$ cat src/rtl/cpu_pkg.sv
// Shared CPU front-end definitions.
//   DEFAULT_RESET_VEC / DEFAULT_TRAP_VEC : default vectors for pc_gen
//   pc_src_e                             : next-PC source, exported for trace/debug
package cpu_pkg;

  localparam logic [31:0] DEFAULT_RESET_VEC = 32'h0000_0000;
  localparam logic [31:0] DEFAULT_TRAP_VEC  = 32'h0000_0180;

  typedef enum logic [2:0] {
    PC_SRC_SEQ,
    PC_SRC_BRANCH,
    PC_SRC_JUMP,
    PC_SRC_RET,
    PC_SRC_ERET,
    PC_SRC_TRAP,
    PC_SRC_HOLD
  } pc_src_e;

endpackage

$ cat src/rtl/pc_gen_if.sv
// Control/status bundle between decode (master) and pc_gen (slave).
//   master drives: stall, branch, offset, jump, call, ret, target, trap, eret
//   slave drives : ins_addr, epc, ras_empty, ras_full, ras_underflow, pc_src
interface pc_gen_if
  import cpu_pkg::*;
#(
  parameter int unsigned ADDR_W = 32
);
  logic              stall;
  logic              branch;
  logic [ADDR_W-1:0] offset;
  logic              jump;
  logic              call;
  logic              ret;
  logic [ADDR_W-1:0] target;
  logic              trap;
  logic              eret;

  logic [ADDR_W-1:0] ins_addr;
  logic [ADDR_W-1:0] epc;
  logic              ras_empty;
  logic              ras_full;
  logic              ras_underflow;
  pc_src_e           pc_src;

  modport master (
    output stall, branch, offset, jump, call, ret, target, trap, eret,
    input  ins_addr, epc, ras_empty, ras_full, ras_underflow, pc_src
  );

  modport slave (
    input  stall, branch, offset, jump, call, ret, target, trap, eret,
    output ins_addr, epc, ras_empty, ras_full, ras_underflow, pc_src
  );
endinterface

$ cat src/rtl/pc_gen_ras_stack.sv
// Circular return-address stack.
//   clk, reset (async, active-low)
//   push, pop : push+pop on a non-empty stack replaces the top entry;
//               pop on empty is ignored; push on full overwrites the oldest
//   wdata     : value pushed
//   top       : current top entry (undefined when empty)
//   empty/full: count == 0 / count == DEPTH
module ras_stack #(
  parameter int unsigned ADDR_W = 32,
  parameter int unsigned DEPTH  = 4
) (
  input  logic              clk,
  input  logic              reset,
  input  logic              push,
  input  logic              pop,
  input  logic [ADDR_W-1:0] wdata,
  output logic [ADDR_W-1:0] top,
  output logic              empty,
  output logic              full
);
  localparam int unsigned PTR_W = $clog2(DEPTH);

  logic [ADDR_W-1:0] mem [DEPTH];
  logic [PTR_W-1:0]  tp;
  logic [PTR_W:0]    cnt;

  logic              do_pop;
  logic              wr_en;
  logic [PTR_W-1:0]  wr_idx;

  assign empty  = (cnt == '0);
  assign full   = (cnt == (PTR_W+1)'(DEPTH));
  assign top    = mem[tp];
  assign do_pop = pop & ~empty;

  // Replace writes the current top slot; a plain push writes one slot up,
  // which on a full stack is the oldest entry, so the wrap drops it.
  always_comb begin
    wr_en  = push;
    wr_idx = do_pop ? tp : tp + 1'b1;
  end

  always_ff @(posedge clk or negedge reset) begin
    if (!reset) begin
      tp  <= '0;
      cnt <= '0;
    end else if (push && !do_pop) begin
      tp <= tp + 1'b1;
      if (!full) cnt <= cnt + 1'b1;
    end else if (do_pop && !push) begin
      tp  <= tp - 1'b1;
      cnt <= cnt - 1'b1;
    end
  end

  always_ff @(posedge clk) begin
    if (wr_en) mem[wr_idx] <= wdata;
  end

endmodule

$ cat src/rtl/pc_gen.sv
// Program-counter generator with stall, trap/eret and a return-address stack.
//   clk, reset (async, active-low)
//   bus (pc_gen_if.slave): control strobes in; ins_addr, epc, RAS status out
// Next-PC priority: trap > stall > eret > ret > jump/call > branch > sequential.
module pc_gen
  import cpu_pkg::*;
#(
  parameter int unsigned             ADDR_W      = 32,
  parameter logic [ADDR_W-1:0]       RESET_VEC   = ADDR_W'(DEFAULT_RESET_VEC),
  parameter logic [ADDR_W-1:0]       TRAP_VEC    = ADDR_W'(DEFAULT_TRAP_VEC),
  parameter int unsigned             INSTR_BYTES = 4,
  parameter int unsigned             RAS_DEPTH   = 4
) (
  input  logic     clk,
  input  logic     reset,
  pc_gen_if.slave  bus
);
  localparam logic [ADDR_W-1:0] INC        = ADDR_W'(INSTR_BYTES);
  localparam logic [ADDR_W-1:0] ALIGN_MASK = ADDR_W'(INSTR_BYTES - 1);

  logic [ADDR_W-1:0] pc;
  logic [ADDR_W-1:0] epc;
  logic [ADDR_W-1:0] nxt_raw;
  logic [ADDR_W-1:0] nxt_pc;
  logic [ADDR_W-1:0] ret_addr;
  logic [ADDR_W-1:0] ras_top;
  logic              ras_empty;
  logic              ras_full;
  logic              accept;
  logic              ras_push;
  logic              ras_pop;
  pc_src_e           src;

  assign ret_addr = pc + INC;

  always_comb begin
    src      = PC_SRC_SEQ;
    nxt_raw  = ret_addr;
    accept   = ~bus.trap & ~bus.stall & ~bus.eret;
    ras_push = accept & bus.call;
    ras_pop  = accept & bus.ret;

    if (bus.trap) begin
      src     = PC_SRC_TRAP;
      nxt_raw = TRAP_VEC;
    end else if (bus.stall) begin
      src     = PC_SRC_HOLD;
      nxt_raw = pc;
    end else if (bus.eret) begin
      src     = PC_SRC_ERET;
      nxt_raw = epc;
    end else if (bus.ret) begin
      src     = PC_SRC_RET;
      nxt_raw = ras_empty ? bus.target : ras_top;
    end else if (bus.jump || bus.call) begin
      src     = PC_SRC_JUMP;
      nxt_raw = bus.target;
    end else if (bus.branch) begin
      src     = PC_SRC_BRANCH;
      nxt_raw = pc + bus.offset;
    end

    nxt_pc = nxt_raw & ~ALIGN_MASK;
  end

  always_ff @(posedge clk or negedge reset) begin
    if (!reset) begin
      pc  <= RESET_VEC;
      epc <= '0;
    end else begin
      pc <= nxt_pc;
      if (bus.trap) epc <= pc;
    end
  end

  ras_stack #(
    .ADDR_W (ADDR_W),
    .DEPTH  (RAS_DEPTH)
  ) u_ras (
    .clk   (clk),
    .reset (reset),
    .push  (ras_push),
    .pop   (ras_pop),
    .wdata (ret_addr),
    .top   (ras_top),
    .empty (ras_empty),
    .full  (ras_full)
  );

  assign bus.ins_addr      = pc;
  assign bus.epc           = epc;
  assign bus.ras_empty     = ras_empty;
  assign bus.ras_full      = ras_full;
  assign bus.ras_underflow = ras_pop & ras_empty;
  assign bus.pc_src        = src;

endmodule

$ cat src/flat_wrapper.sv
// flat-port wrapper written by rule: the top's interface ports become plain ports
module pc_gen_flat import cpu_pkg::*;
#(
  parameter int unsigned             ADDR_W      = 32,
  parameter logic [ADDR_W-1:0]       RESET_VEC   = ADDR_W'(DEFAULT_RESET_VEC),
  parameter logic [ADDR_W-1:0]       TRAP_VEC    = ADDR_W'(DEFAULT_TRAP_VEC),
  parameter int unsigned             INSTR_BYTES = 4,
  parameter int unsigned             RAS_DEPTH   = 4
)
  (clk, reset, bus_stall, bus_branch, bus_offset, bus_jump, bus_call, bus_ret, bus_target, bus_trap, bus_eret, bus_ins_addr, bus_epc, bus_ras_empty, bus_ras_full, bus_ras_underflow, bus_pc_src);
  pc_gen_if #(.ADDR_W(ADDR_W)) bus_i ();
  input  logic clk;
  input  logic reset;
  input wire logic [$bits(bus_i.stall)-1:0] bus_stall;
  input wire logic [$bits(bus_i.branch)-1:0] bus_branch;
  input wire logic [$bits(bus_i.offset)-1:0] bus_offset;
  input wire logic [$bits(bus_i.jump)-1:0] bus_jump;
  input wire logic [$bits(bus_i.call)-1:0] bus_call;
  input wire logic [$bits(bus_i.ret)-1:0] bus_ret;
  input wire logic [$bits(bus_i.target)-1:0] bus_target;
  input wire logic [$bits(bus_i.trap)-1:0] bus_trap;
  input wire logic [$bits(bus_i.eret)-1:0] bus_eret;
  output wire logic [$bits(bus_i.ins_addr)-1:0] bus_ins_addr;
  output wire logic [$bits(bus_i.epc)-1:0] bus_epc;
  output wire logic [$bits(bus_i.ras_empty)-1:0] bus_ras_empty;
  output wire logic [$bits(bus_i.ras_full)-1:0] bus_ras_full;
  output wire logic [$bits(bus_i.ras_underflow)-1:0] bus_ras_underflow;
  output wire logic [$bits(bus_i.pc_src)-1:0] bus_pc_src;
  assign bus_i.stall = bus_stall;
  assign bus_i.branch = bus_branch;
  assign bus_i.offset = bus_offset;
  assign bus_i.jump = bus_jump;
  assign bus_i.call = bus_call;
  assign bus_i.ret = bus_ret;
  assign bus_i.target = bus_target;
  assign bus_i.trap = bus_trap;
  assign bus_i.eret = bus_eret;
  assign bus_ins_addr = bus_i.ins_addr;
  assign bus_epc = bus_i.epc;
  assign bus_ras_empty = bus_i.ras_empty;
  assign bus_ras_full = bus_i.ras_full;
  assign bus_ras_underflow = bus_i.ras_underflow;
  assign bus_pc_src = bus_i.pc_src;
  pc_gen #(.ADDR_W(ADDR_W), .RESET_VEC(RESET_VEC), .TRAP_VEC(TRAP_VEC), .INSTR_BYTES(INSTR_BYTES), .RAS_DEPTH(RAS_DEPTH)) u_core (.clk(clk), .reset(reset), .bus(bus_i));
endmodule
$ cat config.mk
export PLATFORM = asap7
export DESIGN_NAME = pc_gen_flat
export DESIGN_NICKNAME = d
export VERILOG_FILES = /design/src/rtl/cpu_pkg.sv /design/src/rtl/pc_gen_if.sv /design/src/rtl/pc_gen_ras_stack.sv /design/src/rtl/pc_gen.sv /design/src/flat_wrapper.sv
export SDC_FILE = /design/constraint.sdc
export NUM_CORES = 1
export LEC_CHECK = 0
export BUFFER_PORTS_ARGS = -buffer_cell BUFx4_ASAP7_75t_R
export CORE_UTILIZATION = 55
export CORNER = TC
export CTS_CLUSTER_SIZE = 30
export DETAILED_ROUTE_END_ITERATION = 12
export PLACE_DENSITY = 0.89
export SLEW_MARGIN = 15
export SYNTH_ARGS = -nofsm -noshare
export SYNTH_HDL_FRONTEND = slang
export SYNTH_HIERARCHICAL = 1
export SYNTH_MINIMUM_KEEP_SIZE = 0
export SYNTH_SLANG_ARGS = --single-unit
$ cat constraint.sdc
# times in ps, capacitances in fF
create_clock -name clk -period 410 [get_ports clk]
set_input_delay 61.5 -clock clk [delete_from_list [all_inputs] [get_ports clk]]
set_output_delay 61.5 -clock clk [all_outputs]
set_load 1 [all_outputs]
# Yosys cells after proc, flatten, opt, wreduce, memory -nomap -nowiden
# Memories as Yosys holds them, arrays and structs flattened.
# Index checks and enable logic that the tools add are counted.
dict set report totals {
  register_bits 65
  elab_cells 53
  input_bits 73
  mem_count 1
  ram_bits 128
  out_inout_bits 70
}
# memory words word_bits rd rd_ports_with_merged_regs write_ports line_no
set mem_list {}
lappend mem_list {u_core.u_ras.mem 4 32 1 0 1 pc_gen_ras_stack.sv:23} ;# logic [ADDR_W-1:0] mem [DEPTH];
dict set report op_classes {
  add_sub_neg 6
  bitwise_logic 10
  n_eq_ne 3
  muxes 21
  n_reduce_logical 8
}
# cell count
set ops {}
lappend ops {{32-bit two-way mux} 7}
lappend ops {{32-bit by 3-bit adder with 32-bit output, second input constant} 1}
lappend ops {{32-bit adder} 1}
lappend ops {{3-bit two-way mux} 8}
lappend ops {{1-bit AND} 6}
lappend ops {{2-bit two-way mux} 3}
lappend ops {{1-bit NOT} 4}
lappend ops {{3-bit by 1-bit adder with 3-bit output, second input constant} 1}
lappend ops {{3-bit == test, second input constant} 1}
lappend ops {{3-bit logical NOT} 1}
lappend ops {{1-bit two-way mux} 3}
lappend ops {{3-bit by 1-bit subtractor with 3-bit output, second input constant} 1}
lappend ops {{2-bit by 1-bit adder with 2-bit output, second input constant} 1}
lappend ops {{1-bit logical AND} 2}
lappend ops {{1-bit logical NOT} 2}
lappend ops {{2-bit by 1-bit inequality test with 1-bit output, second input constant} 1}
lappend ops {{2-bit inequality test, second input constant} 1}
lappend ops {{2-bit AND reduction} 1}
lappend ops {{2-bit nonzero test} 1}
lappend ops {{2-bit by 1-bit subtractor with 2-bit output, second input constant} 1}
lappend ops {{1-bit logical OR} 1}

# Logic depth before layout (Yosys ltp)
# Gate-level depths: netlist of run 1.
dict set report logic_depth {
  ltp_word 9
  ltp_mapped 13
}

# Modules after synthesis
# The synthesis of run 1 kept the hierarchy.
# mod instances cells_each area_each_um2 seq_area_each_um2
set by_module_without_submodules {}
lappend by_module_without_submodules {pc_gen 1 937 110.837 22.745}
lappend by_module_without_submodules {ras_stack 1 707 97.307 39.220}

# Worst setup path after synthesis of run 1
# OpenSTA, ideal clock, no wires.
dict set report synth_path {
  kind {register to register}
  startpoint {register u_core.pc[2], in the netlist u_core/bus.ins_addr[2]}
  endpoint {register u_core.pc[30], in the netlist u_core/bus.ins_addr[30]}
  synth_period_minus_slack_ps 437.2
  arrival_ps 415.1
  stages_incl_launch_ff 13
  path_buffers 3
  setup_slack_ps -27.2
  cell_sequence {DFFASRHQNx1 BUFx3 OR5x1 BUFx6f OR3x1 BUFx6f OR5x1 NOR2x2 XNOR2x2 AO221x1 AOI211x1 AO21x1 AO32x1}
}
dict set report synth_between {
  elab_chain_cells 7
}
# element line_no
set synth_rtl {}
lappend synth_rtl {{from (decl)} pc_gen.sv:21} ;# logic [ADDR_W-1:0] pc;
lappend synth_rtl {{from (signal assigned)} pc_gen.sv:71} ;# pc <= nxt_pc;
lappend synth_rtl {{32-bit by 3-bit adder with 32-bit output or 32-bit adder (tied branches)} {pc_gen.sv:34, pc_gen.sv:60}}
lappend synth_rtl {{32-bit two-way mux (*)} pc_gen.sv:58} ;# end else if (bus.branch) begin
lappend synth_rtl {{32-bit two-way mux (*)} pc_gen.sv:55} ;# end else if (bus.jump || bus.call) begin
lappend synth_rtl {{32-bit two-way mux (*)} pc_gen.sv:52} ;# end else if (bus.ret) begin
lappend synth_rtl {{32-bit two-way mux (*)} pc_gen.sv:49} ;# end else if (bus.eret) begin
lappend synth_rtl {{32-bit two-way mux (*)} pc_gen.sv:46} ;# end else if (bus.stall) begin
lappend synth_rtl {{32-bit two-way mux (*)} pc_gen.sv:43} ;# if (bus.trap) begin
# Every way passes the cells marked *; elsewhere a longest branch is shown, timed or not. The select of a mux whose other input is x is not followed.
# A chain may end at the register's enable or synchronous reset.

# Worst setup path after layout of run 1
dict set report layout_path {
  startpoint {register u_core.pc[17], in the netlist u_core/bus.ins_addr[17]}
  endpoint {register u_core.pc[29], in the netlist u_core/bus.ins_addr[29]}
}
dict set report layout_between {
  elab_chain_cells 7
}
# element line_no
set layout_rtl {}
lappend layout_rtl {{32-bit by 3-bit adder with 32-bit output} pc_gen.sv:34} ;# assign ret_addr = pc + INC;
lappend layout_rtl {{net u_core.ret_addr[29]} pc_gen.sv:25} ;# logic [ADDR_W-1:0] ret_addr;
lappend layout_rtl {{32-bit two-way mux} pc_gen.sv:58}
lappend layout_rtl {{32-bit two-way mux} pc_gen.sv:55}
lappend layout_rtl {{32-bit two-way mux} pc_gen.sv:52}
lappend layout_rtl {{32-bit two-way mux} pc_gen.sv:49}
lappend layout_rtl {{32-bit two-way mux} pc_gen.sv:46}
lappend layout_rtl {{32-bit two-way mux} pc_gen.sv:43}
# The timed path passes the listed nets, and every way through them passes these cells. The select of a mux whose other input is x is not followed.

==> results of run 1 <==
==> stage by stage <==
step | total power (W) | utilization, %
final | 0.00292 | 62.5
after global routing | 0.00299 | 62.5
after CTS | 0.00289 | 62.3
after detailed placement | 0.00248 | 60.9
after global placement | 0.00246 | 60.9
after floorplan | 0.00226 | -
==> critical path, delay by kind of cell (launching register included) <==
kind             cells  cell delay (ps)
AND/OR/NAND/NOR      6              228
flip-flops           1               87
AO/OA/AOI/OAI        3               70
==> placed cells by master (no fill, tap or decap), types with 5 or more instances in the layout <==
master and instances:
OR2x2 65, OR5x1 7, OR3x1 35, AOI211x1 12, AOI22x1 5, NAND2x1 137
AND4x1 23, DFFASRHQNx1 65, AO22x1 63, MAJx2 5, XOR2x2 6, BUFx2 7
TIEHIx1 65, AOI21x1 18, AO221x1 18, AND3x1 37, BUFx10 17, AND2x2 81
DFFHQNx1 120, OA211x2 75, BUFx3 84, BUFx4 135, INVx1 134, AO22x2 39
NOR2x1 119, OA22x2 5, AO32x1 21, OAI21x1 49, BUFx6f 12, OA31x2 8
XNOR2x2 59, AO21x1 115, AOI221x1 7, OR4x1 5, OA21x2 65, OAI22x1 37
==> where the power goes <==
part / total, W / switching (W) / internal [W]
clock network: 0.000412 / 0.000202 / 0.000211
registers: 0.00104 / 0.000180 / 0.000860
logic: 0.00147 / 0.000705 / 0.000760
==> state kept, by name (all words and copies together), names as in the netlist <==
signal / count
u_core/u_ras/tp: 2
u_core/bus.epc: 30
u_core/u_ras/mem: 120
u_core/bus.ins_addr: 30
u_core/u_ras/cnt: 3
==> layer usage <==
layer / vias to the layer above / routed length (um) / global-route usage, %
M6: 0 / 0 / 0
M2: 8939 / 1670 / 32.0
M7: - / 0 / 0
M5: 0 / 104 / 2.05
M4: 135 / 839 / 3.42
M3: 1664 / 2610 / 28.3
M1: 5917 / - / -
==> what timing repair did <==
| action | in CTS | in global routing |
|---|---|---|
| endpoints found under the hold margin | 1 | 0 |
| setup endpoints to repair | 1 | 6 |
| gates resized for setup | 0 | 4 |
| pin swaps | 0 | 13 |
| setup buffers | 1 | 8 |
| hold buffers | 1 | 0 |
==> how the worst max path moves through the flow <==
| stage | endpoint | startpoint | cells after the start | slack [ps] |
|---|---|---|---|---|
| detailed placement | u_core/bus.ins_addr[20] | bus_offset[2] | 12 | 3 |
| CTS | u_core/bus.ins_addr[20] | u_core/bus.ins_addr[2] | 12 | 4 |
| global route | u_core/bus.ins_addr[19] | u_core/bus.ins_addr[3] | 9 | -3 |
| finish | u_core/bus.ins_addr[29] | u_core/bus.ins_addr[17] | 9 | 4 |
| global placement | u_core/bus.ins_addr[20] | bus_offset[2] | 12 | 5 |
| floorplan | u_core/bus.ins_addr[30] | u_core/bus.ins_addr[2] | 12 | -25 |
==> layout make-up <==
cell class / instances / area, um2 / area share, %
multi-input combinational: 1146 / 126 / 55.5
sequential: 185 / 59.6 / 26.3
timing repair buffer: 231 / 22.8 / 10.1
inverter: 138 / 6.15 / 2.72
clock buffer: 26 / 4.24 / 1.87
tap: 140 / 4.08 / 1.80
tie: 69 / 3.02 / 1.33
clock inverter: 6 / 0.714 / 0.315
==> results.py, run 1 <==
metrics = {
    "yosys": {
        "synth_cells": 1608,
        "syn_area_per_cell_um2": 0.126,
        "ys_warn_count": 34,
        "syn_area_um2": 203,
    },
    "power_and_ir_drop": {
        "leakage_nw": 182,
        "vdd_drop_max_uv": 4920,
        "power_density_nw_per_um2": 12900,
    },
    "clock_tree": {
        "cts_sinks": 185,
        "cts_tree": "built",
        "cts_max_level": 4,
        "cts-root-buf": "BUFx4",
        "clkTransAtPathRegs_ps": 17,
        "cts_inserted_buffers": 17,
        "insertion_delay_ps": 87,
        "clockBufferDepth": 2,
    },
    "placement": {
        "place_area_um2": 221,
        "dp_hpwl_um": 3860,
        "place_congestion": 0.641,
        "preCtsSetupSlack_ps": 3.36,
        "portBuffers": 134,
        "dp.cells": 1899,
    },
    "worst_setup_path": {
        "crit_path_cell_trace": "OR5x1 -> OR5x1 -> OR2x2 -> OR3x1 -> AOI21x1 -> AND2x2 -> OR5x1 -> AO221x1 -> AO21x2",
        "critical-path-slowest-cell": "DFFASRHQNx1",
        "crit_type": "flop to flop",
        "cp-start-kind": "flop",
        "worst-endpoint-required_ps": 476,
        "reg2reg_depth": 9,
        "r2r-start": "u_core/bus.ins_addr[17]",
        "rrSetupSlack_ps": 4,
        "crit_top_cell": "OR5x1",
        "slowest_delay_ps": 87,
        "r2r_end": "u_core/bus.ins_addr[29]",
        "crit_path_max_fanout": 7,
        "crit_arrival_ps": 473,
        "cp-end-kind": "flop",
    },
    "finish": {
        "n_fill_cell": 1640,
        "syn2layout_area_growth_pct": 11.6,
        "insertedDiodeCount": 0,
        "final_area_um2": 226,
        "instances_no_fill": 1941,
        "final_nets": 1862,
        "layout-drive-gt1-share_pct": 38.4,
    },
    "timing": {
        "slew_violations": 0,
        "worstMarginPinSlew_ps": 213,
        "period_share_pct": 99.1,
        "fin_tns_setup_ps": 0,
        "rsz0062_at_grt": "yes",
        "setup_ws_ps": 3.59,
        "setup_viol": 0,
        "hold_viol": 0,
        "fin_crit_ps": 406,
        "finClkSkew_ps": 6.67,
        "whs_ps": 13.9,
        "fmax_ghz": 2.46,
        "slew_headroom_pct": 33.4,
    },
    "floorplan": {
        "rows": 70,
        "die-height_um": 21.2,
        "die-area_um2": 450,
        "io-pin-count": 143,
        "die_w_um": 21.2,
        "start_util_pct": 56.0,
        "core-area_um2": 362,
    },
    "global_routing": {
        "grt_pass1_wl_um": 7910,
        "grt_pass1_vias": 14699,
        "grt_overflow": 0,
        "grt_usage_pct": 13.6,
        "grt_max_degree": 66,
    },
    "detailed_routing": {
        "drt_pass1_iterations": 4,
        "wl_per_cell_um": 2.69,
        "dr.first_iter.drc_count": 503,
        "postRouteAntennaNets": 0,
        "wl_um": 5220,
        "routed_via_density": 8.58,
        "drcViolationCount": 0,
        "vias": 16655,
    },
    "job": {
        "cap_violations": 0,
    },
    "worst_hold_path": {
        "hold_path_class": "input port to asynchronous set/reset pin",
    },
    "status": {
        "status": "finished clean",
    },
}
No activity file was read; power rests on OpenSTA's default activity.
==> run 2: changes to the inputs <==
- CELL_PAD_IN_SITES_DETAIL_PLACEMENT: default -> 1
- CELL_PAD_IN_SITES_GLOBAL_PLACEMENT: default -> 1
- CORE_UTILIZATION: 55 -> 44
- CTS_BUF_LIST: default -> BUFx16f_ASAP7_75t_R
- PLACE_DENSITY: 0.89 -> 0.9
- SETUP_SLACK_MARGIN: default -> 30.0
==> run 2 against run 1 <==
  * The run now ends with setup timing unresolved
  * Global-route usage decreased by 0.55 points
  * Combinational power increased by 5%
  * Flip-flop and latch count unchanged
  * Clock-buffer cell count decreased by 8
  * Sequential power about the same
  * Clock power increased by 42%
  * Worst hold slack improved by 11 ps
  * Via count increased by 2.5%
  * Critical path depth unchanged
  * Wire length increased by 19%
  * Largest cell class unchanged
  * Largest power group unchanged
==> results.py, run 2 (synthesis gave the netlist of run 1 again) <==
metrics = {
    "global_routing": {
        "grt_pass1_vias": 15914,
        "grt_overflow": 0,
        "grt_max_degree": 71,
        "grt_usage_pct": 13.0,
        "grt_pass1_wl_um": 9130,
    },
    "clock_tree": {
        "clockBufferDepth": 2,
        "clkTransAtPathRegs_ps": 14,
        "cts_tree": "built",
        "cts_inserted_buffers": 17,
        "cts_max_level": 4,
        "cts_sinks": 185,
        "holdBufCountCts": 0,
        "insertion_delay_ps": 64,
        "cts-root-buf": "BUFx16f",
    },
    "finish": {
        "syn2layout_area_growth_pct": 15.9,
        "layout_commonest_cell": "BUFx4",
        "regMostFlops": "u_core/u_ras/mem",
        "layout-drive-gt1-share_pct": 40.5,
        "insertedDiodeCount": 0,
        "regArea_um2": 59.6,
        "largest_reg_flops": 120,
        "mostFrequentLayoutCells": "BUFx4, NAND2x1, INVx1",
        "n_fill_cell": 3033,
        "final_nets": 1893,
        "instances_no_fill": 1990,
        "final_area_um2": 235,
        "multi_input_area_um2": 126,
    },
    "detailed_routing": {
        "routed_via_density": 8.58,
        "wl_per_cell_um": 3.11,
        "dr.first_iter.drc_count": 417,
        "postRouteAntennaNets": 0,
        "wl_um": 6190,
        "wl_m2_um": 2110,
        "drcViolationCount": 0,
        "drt_pass1_iterations": 4,
        "vias": 17067,
        "top_layer_used": "M5",
        "m4WireLength_um": 788,
        "routed-wl-m3_um": 3140,
    },
    "timing": {
        "hold_viol": 0,
        "fmax_ghz": 2.37,
        "setup_viol": 6,
        "slew_headroom_pct": 31.3,
        "finClkSkew_ps": 8.18,
        "rsz0062_at_grt": "yes",
        "slew_violations": 0,
        "period_share_pct": 103,
        "fin_tns_setup_ps": -28.6,
        "worstMarginPinSlew_ps": 220,
        "setup_ws_ps": -11.7,
        "fin_crit_ps": 422,
    },
    "floorplan": {
        "die_w_um": 23.5,
        "core-area_um2": 457,
        "die-height_um": 23.5,
        "die-area_um2": 551,
        "io-pin-count": 143,
        "start_util_pct": 44.4,
        "rows": 79,
    },
    "worst_setup_path": {
        "cp-end-kind": "flop",
        "worst-endpoint-required_ps": 450,
        "crit_type": "flop to flop",
        "crit_arrival_ps": 462,
        "cp-start-kind": "flop",
        "crit_path_max_fanout": 3,
        "slowest_delay_ps": 74,
        "crit_path_cell_trace": "OR5x1 -> OR3x1 -> OR5x1 -> NOR2x2 -> XNOR2x2 -> AO221x1 -> AOI211x1 -> AO21x1 -> AO32x1",
        "path_delay_family": "simple AND/OR/NAND/NOR gates",
        "critical-path-slowest-cell": "DFFASRHQNx1",
        "worst-path-buf-inv": 0,
        "startpoint": "u_core/bus.ins_addr[3]",
        "crit_top_cell": "OR5x1",
        "r2r-start": "u_core/bus.ins_addr[3]",
    },
    "power_and_ir_drop": {
        "power_density_nw_per_um2": 13500,
        "leakage_nw": 195,
        "vdd_drop_max_uv": 6650,
    },
    "worst_hold_path": {
        "hold_path_class": "input port to asynchronous set/reset pin",
    },
    "placement": {
        "dp_hpwl_um": 4300,
        "place_congestion": 0.602,
        "preCtsSetupSlack_ps": -3.14,
        "portBuffers": 134,
        "dp.cells": 1919,
        "place_area_um2": 222,
    },
    "job": {
        "cap_violations": 0,
    },
    "status": {
        "violations": "setup timing",
        "status": "finished, violations left",
    },
}
[run 2: changes by cell type in the layout (fill, tap and decap cells not counted), moves of 4 or more]
cell | before | now
BUFx16f | 0 | 18
BUFx6f | 12 | 29
BUFx10 | 17 | 1
BUFx3 | 84 | 98
BUFx2 | 7 | 0
AO22x1 | 63 | 57
AO22x2 | 39 | 45
INVx1 | 134 | 129
NAND2x1 | 137 | 133
NAND2x2 | 1 | 5
[run 2: layout make-up]
cell class                 count  share of cell area, %
multi-input combinational   1146                   53.7
sequential                   185                   25.4
timing repair buffer         262                   11.3
inverter                     138                   2.69
clock buffer                  18                   2.45
tap                          158                   1.96
tie                           69                   1.28
clock inverter                14                   1.23
[run 2: where the power goes]
part	total [W]	internal, W	switching, W
logic	0.00154	0.000792	0.000747
clock network	0.000586	0.000323	0.000263
registers	0.00104	0.000862	0.000179
[run 2: final timing paths]
check | to | slack, ps | depth (start not counted)
max in group asynchronous | u_core/bus.epc[25] | 320 | 1
setup reg to reg | u_core/bus.ins_addr[30] | -12 | 9
hold reg to reg | u_core/u_ras/mem[1][4] | 51 | 1
min in group clk | u_core/bus.ins_addr[31] | 45 | 4
setup / recovery | u_core/bus.ins_addr[30] | -12 | 9
hold / removal | u_core/bus.ins_addr[8] | 25 | 1
[run 2: repair_timing]
item	in CTS	in global routing
gates cloned	0	0
setup buffers	19	20
pin swaps	21	30
endpoints found under the setup margin	35	91
resized for setup	13	28
[run 2: worst register-to-register path, stage delays in order (launching register included)]
cell         delay [ps]
DFFASRHQNx1          74
OR5x1                57
OR3x1                44
OR5x1                67
NOR2x2               20
XNOR2x2              39
AO221x1              33
AOI211x1             17
AO21x1               23
AO32x1               25
[run 2: per-stage QoR]
| stage | utilization (%) | hold WS (ps) | total power, W |
|---|---|---|---|
| 3_5_place_dp | 48.5 | 51.0 | 0.00252 |
| 6_report | 51.4 | 24.8 | 0.00317 |
| 4_1_cts | 50.9 | 27.4 | 0.00312 |
| 5_1_grt | 51.4 | 26.0 | 0.00325 |
| 3_3_place_gp | 48.5 | 50.6 | 0.00249 |
| 2_1_floorplan | - | 40.3 | 0.00226 |
[run 2: layer usage]
metal  global-route usage, %  vias to the layer above
M4                      3.92                      153
M7                         0                        -
M6                         0                        0
M2                      29.4                     9485
M1                         -                     5979
M3                      27.7                     1450
M5                      2.25                        0
